`src/rtl/arith_sched_pkg.sv`:
```
// rtl/arith_sched_pkg.sv - shared types and constants for the arithmetic op scheduler
package arith_sched_pkg;

    localparam int W_DEFAULT = 3;

    localparam logic OP_ADD = 1'b0;
    localparam logic OP_MUL = 1'b1;

    typedef enum logic [1:0] {
        IDLE     = 2'd0,
        EXEC_ADD = 2'd1,
        EXEC_MUL = 2'd2,
        DONE     = 2'd3
    } state_t;

endpackage

```
`src/rtl/rr_arb2.sv`:
```
// rtl/rr_arb2.sv - two-way round-robin grant with a last-winner pointer
module rr_arb2 (
    input  logic       clk,
    input  logic       rst,
    input  logic [1:0] req,
    input  logic       update,
    output logic [1:0] grant
);

    // last_id names the requester that won most recently; reset to 1 so requester 0 wins first
    logic last_id;

    always_ff @(posedge clk or posedge rst) begin
        if (rst) begin
            last_id <= 1'b1;
        end else if (update) begin
            last_id <= grant[1];
        end
    end

    assign grant[0] = req[0] && (!req[1] || last_id);
    assign grant[1] = req[1] && (!req[0] || !last_id);

endmodule

```
`src/rtl/arith_op_scheduler.sv`:
```
// rtl/arith_op_scheduler.sv - shares one add/shift-add multiply unit between two requesters
module arith_op_scheduler
    import arith_sched_pkg::*;
#(
    parameter int W = W_DEFAULT
) (
    input  logic           clk,
    input  logic           rst,
    input  logic           req0_valid,
    output logic           req0_ready,
    input  logic           req0_op,
    input  logic [W-1:0]   req0_a,
    input  logic [W-1:0]   req0_b,
    input  logic           req1_valid,
    output logic           req1_ready,
    input  logic           req1_op,
    input  logic [W-1:0]   req1_a,
    input  logic [W-1:0]   req1_b,
    output logic           rsp_valid,
    input  logic           rsp_ready,
    output logic           rsp_id,
    output logic [2*W-1:0] rsp_data,
    output logic           busy
);

    localparam int CW = (W > 1) ? $clog2(W) : 1;

    state_t          state;
    logic [W-1:0]    a_q;
    logic [W-1:0]    b_q;
    logic            id_q;
    logic [2*W-1:0]  acc;
    logic [CW-1:0]   cnt;

    logic [1:0]      grant;
    logic            accept;
    logic            sel_id;
    logic            sel_op;
    logic [W-1:0]    sel_a;
    logic [W-1:0]    sel_b;
    logic [2*W-1:0]  partial;
    logic [2*W-1:0]  acc_next;
    logic [W:0]      sum;

    rr_arb2 u_arb (
        .clk    (clk),
        .rst    (rst),
        .req    ({req1_valid, req0_valid}),
        .update (accept),
        .grant  (grant)
    );

    assign req0_ready = (state == IDLE) && grant[0];
    assign req1_ready = (state == IDLE) && grant[1];
    assign accept     = (req0_valid && req0_ready) || (req1_valid && req1_ready);
    assign busy       = (state != IDLE);

    // grant is one-hot whenever accept is high, so grant[1] names the winner
    assign sel_id = grant[1];
    assign sel_op = sel_id ? req1_op : req0_op;
    assign sel_a  = sel_id ? req1_a  : req0_a;
    assign sel_b  = sel_id ? req1_b  : req0_b;

    always_comb begin
        partial = '0;
        if (a_q[cnt]) begin
            partial = {{W{1'b0}}, b_q} << cnt;
        end
        acc_next = acc + partial;
        sum      = {1'b0, a_q} + {1'b0, b_q};
    end

    always_ff @(posedge clk or posedge rst) begin
        if (rst) begin
            state     <= IDLE;
            a_q       <= '0;
            b_q       <= '0;
            id_q      <= 1'b0;
            acc       <= '0;
            cnt       <= '0;
            rsp_valid <= 1'b0;
            rsp_id    <= 1'b0;
            rsp_data  <= '0;
        end else begin
            case (state)
                IDLE: begin
                    if (accept) begin
                        a_q   <= sel_a;
                        b_q   <= sel_b;
                        id_q  <= sel_id;
                        acc   <= '0;
                        cnt   <= '0;
                        state <= (sel_op == OP_MUL) ? EXEC_MUL : EXEC_ADD;
                    end
                end
                EXEC_ADD: begin
                    rsp_data  <= {{(W-1){1'b0}}, sum};
                    rsp_id    <= id_q;
                    rsp_valid <= 1'b1;
                    state     <= DONE;
                end
                EXEC_MUL: begin
                    acc <= acc_next;
                    cnt <= cnt + CW'(1);
                    if (cnt == CW'(W - 1)) begin
                        rsp_data  <= acc_next;
                        rsp_id    <= id_q;
                        rsp_valid <= 1'b1;
                        state     <= DONE;
                    end
                end
                DONE: begin
                    if (rsp_ready) begin
                        rsp_valid <= 1'b0;
                        state     <= IDLE;
                    end
                end
                default: state <= IDLE;
            endcase
        end
    end

endmodule

```
`config.mk`:
```
export PLATFORM = asap7
export DESIGN_NAME = arith_op_scheduler
export DESIGN_NICKNAME = d
export VERILOG_FILES = /design/src/rtl/arith_sched_pkg.sv /design/src/rtl/rr_arb2.sv /design/src/rtl/arith_op_scheduler.sv
export SDC_FILE = /design/constraint.sdc
export NUM_CORES = 1
export LEC_CHECK = 0
export ABC_AREA = 1
export BUFFER_PORTS_ARGS = -buffer_cell BUFx3_ASAP7_75t_R
export CORE_MARGIN = 0.5
export CORE_UTILIZATION = 50
export CORNER = WC
export DETAILED_ROUTE_END_ITERATION = 8
export PLACE_DENSITY = 0.73
export SYNTH_ARGS = -nofsm -noshare
export SYNTH_HDL_FRONTEND = slang
export SYNTH_SLANG_ARGS = --single-unit
export TNS_END_PERCENT = 20
```
`constraint.sdc`:
```
# times in ps, capacitances in fF
create_clock -name clk -period 1180 [get_ports clk]
set_input_delay 118 -clock clk [delete_from_list [all_inputs] [get_ports clk]]
set_output_delay 118 -clock clk [all_outputs]
set_load 1 [all_outputs]
```
==> out/summary.md <==
### Run status
- **outcome** completed

### Place
- **final weighted congestion in routability-driven placement** 0.540
- **IO buf count** 29
- **half-perimeter wire length after placement** 345 um
- **instance area after placement** 31.2 um^2

### Final layout
- **FILL cells** 307
- **register area** 9.86 um^2
- **fraction of layout instances using a drive strength above 1** 28.3%
- **Area growth syn-to-layout** 18.1%
- **most common library cell in the layout ignoring fill and taps** INVx1
- **top library cells by usage in the layout, fill and taps aside** INVx1 (35), BUFx3 (29), AO21x1 (27)
- **final-stage net count** 281
- **number of inserted diodes** 0
- **area of the multi-input gates** 14.1 um^2
- **finished layout cell area** 31.5 um^2

### Pwr
- **logic gate share of total power** 64.5%
- **internal power summed over all cells** 0.0810 mW
- **register share of total power** 29.7%
- **net switching power** 0.0710 mW
- **proportion of power drawn by the clock network** 5.8%
- **leakage power figure** 285 nW
- **pwr dens** 4840 nW/um^2
- **switching part of the total** 46.6%
- **Worst VDD drop** 0.969 mV

### Timing
- **min cycle time layout** 602 ps
- **clock tree skew after final layout** 8.03 ps
- **setup_tns** 0 ps
- **headroom to the max-slew limit** 41.7%
- **part of the cycle the worst path needs** 51.0%
- **count of final hold-check violations** 0
- **setup violation total in the final timing report** 0
- **unrepaired setup endpoints after global routing** false
- **highest achievable clock rate** 1660 MHz
- **Final Max Slew Viols** 0
- **worst-margin pin slew** 187 ps

### Yosys
- **post-synthesis cell count** 205
- **average cell area after synthesis** 0.130 um^2
- **ys flop type** DFFASRHQNx1
- **share of synthesized area occupied by flip-flops and latches** 37.0%
- **Cell Area, Synth** 26.7 um^2
- **Yosys Warn Count** 1
- **Yosys cell types** 28
- **asr flop ratio synth** 100%
- **FF+latch count, synth** 26

### Die
- **Die Footprint** 68.9 um^2
- **floorplan die height** 8.30 um
- **count of boundary I/O pins** 30
- **area of the core** 50.8 um^2
- **Starting Density** 52.5%
- **Die W** 8.30 um
- **cell row count** 26

### CTS
- **Sink Count** 26
- **postcts setup bufs** 0
- **Post-CTS Hold Fix Bufs** 0
- **cts bufs inserted** 3
- **Reg clk slew, reported paths** 73 ps
- **Clock H-tree levels** 1
- **number of gates given a new drive strength after cts** 0
- **clk root buf** BUFx2
- **maximum clock insertion buffer count** 2
- **Skew-Pair Late Insertion Delay** 77 ps
- **CTS tree** built

### Drt
- **post-detailed-route DRC marker count** 0
- **highest layer used for signal routing** M5
- **M4 WL** 22 um
- **Wirelength per Cell** 1.35 um
- **final antenna-violating net count** 0
- **DRC violation total after the first TritonRoute iteration** 35
- **detailed-router iteration count before antenna repair** 4
- **detailed-route via count** 1776
- **total wirelength of the detailed-routed design** 418 um
- **M3 routed wirelength** 217 um
- **detailed-routing wirelength on M2** 167 um
- **ratio of routed vias to standard cells** 5.73

### Worst setup path
- **Setup CP Type** reg -> reg
- **Worst EP required** 1234 ps
- **crit path capture type** flip-flop
- **CP max FO** 10
- **crit path launch type** flip-flop
- **arrival time at the worst endpoint** 656 ps

### Run
- **max cap viols** 0

### GRT
- **global routing usage summed across all routing layers** 8.26%
- **total gr overflow** 0
- **wire length of the first global-routing pass** 719 um
- **largest net degree at the start of global routing** 27
- **number of global-route vias before repair** 1687

### Hold path
- **Hold WC Path Type** in -> reg

## per-layer routing
layer	global-route usage [%]	vias up
M4	1.35	10
M7	0	-
M1	-	724
M3	18.0	75
M6	0	0
M2	18.1	967
M5	2.37	0
## power groups by stage
stage / sequential [mW] / combinational, mW / clock (mW)
after floorplan: 0.0421 / 0.0908 / 0
final: 0.0452 / 0.0982 / 0.00891
after global placement: 0.0457 / 0.0980 / 0
after global routing: 0.0459 / 0.104 / 0.00958
after detailed placement: 0.0459 / 0.0987 / 0
after CTS: 0.0452 / 0.0989 / 0.00899
## per-stage QoR
step	setup slack, ps	hold slack, ps	utilization (%)	instances	total power, mW
after floorplan	672	79.1	-	230	0.133
final	578	76.9	61.9	310	0.152
after detailed placement	590	83.7	61.4	306	0.145
after global placement	599	83.5	61.4	306	0.144
after CTS	579	75.4	61.9	310	0.153
after global routing	557	74.1	61.9	310	0.159
## worst max-delay path: stages (launching register included)
cell and delay (ps):
DFFASRHQNx1 180, INVx4 38, AND2x4 39, OAI21x1 84, NAND2x1 44, FAx1 62
INVx1 28, NAND2x1 23, AND3x1 42, OA22x2 35
## Yosys cell counts, types with 2 or more instances
master       count  area share [%]
BUFx2            4             1.1
FAx1             3             2.3
OAI21x1         14             6.1
XOR2x2           3             1.8
AND3x1           8             2.6
INVx2            5             1.1
NAND3x1          5             3.0
DFFASRHQNx1     26              37
OA21x2           5             1.9
NAND2x1         12             3.9
AOI21x1         12             5.3
INVx1           35             5.7
INVx4            2            0.66
AO21x1          27             8.9
NOR2x1          12             3.9
NAND3x2          2             2.2
AO32x1           2            0.88
NAND2x2          3             1.6
AND2x2          16             5.3
## flip-flops by register name, summed over array words and instances, names as in the netlist
| register | count |
|---|---|
| state | 2 |
| rsp_id | 1 |
| a_q | 3 |
| b_q | 3 |
| acc | 6 |
| rsp_valid | 1 |
| rsp_data | 6 |
| cnt | 2 |
| id_q | 1 |
| u_arb.last_id | 1 |
## final timing paths
| check | cells past startpoint | startpoint | to | slack, ps |
|---|---|---|---|---|
| hold / removal | 5 | rsp_ready | state[0] | 77 |
| setup / recovery | 9 | cnt[0] | rsp_data[2] | 578 |
| setup reg to reg | 9 | cnt[0] | rsp_data[2] | 578 |
| max in group asynchronous | 3 | rst | u_arb.last_id | 1001 |
| hold reg to reg | 1 | acc[4] | acc[4] | 81 |
| min in group asynchronous | 3 | rst | id_q | 92 |
## kinds of logic (layout without fill, tap and decap cells)
family	after synthesis	count (layout)	synth area share (%)
compound gates	63	63	24.6
simple gates	61	61	24.1
buf+inv	48	76	10.1
flops	26	26	37.0
fa+ha+maj	3	3	2.30
xor+xnor	3	3	1.81
other cells	1	26	0.164
## layout make-up
class                   count  share of cell area (%)
multi-input cells         130                    44.7
tie cells                  26                    3.61
repair buffers             30                    8.29
clock inverters             1                   0.232
flip-flops and latches     26                    31.3
well taps                  52                    4.82
inverters                  42                    6.35
clock buffers               3                   0.695
Note: power is estimated with default switching activity, not from simulation.
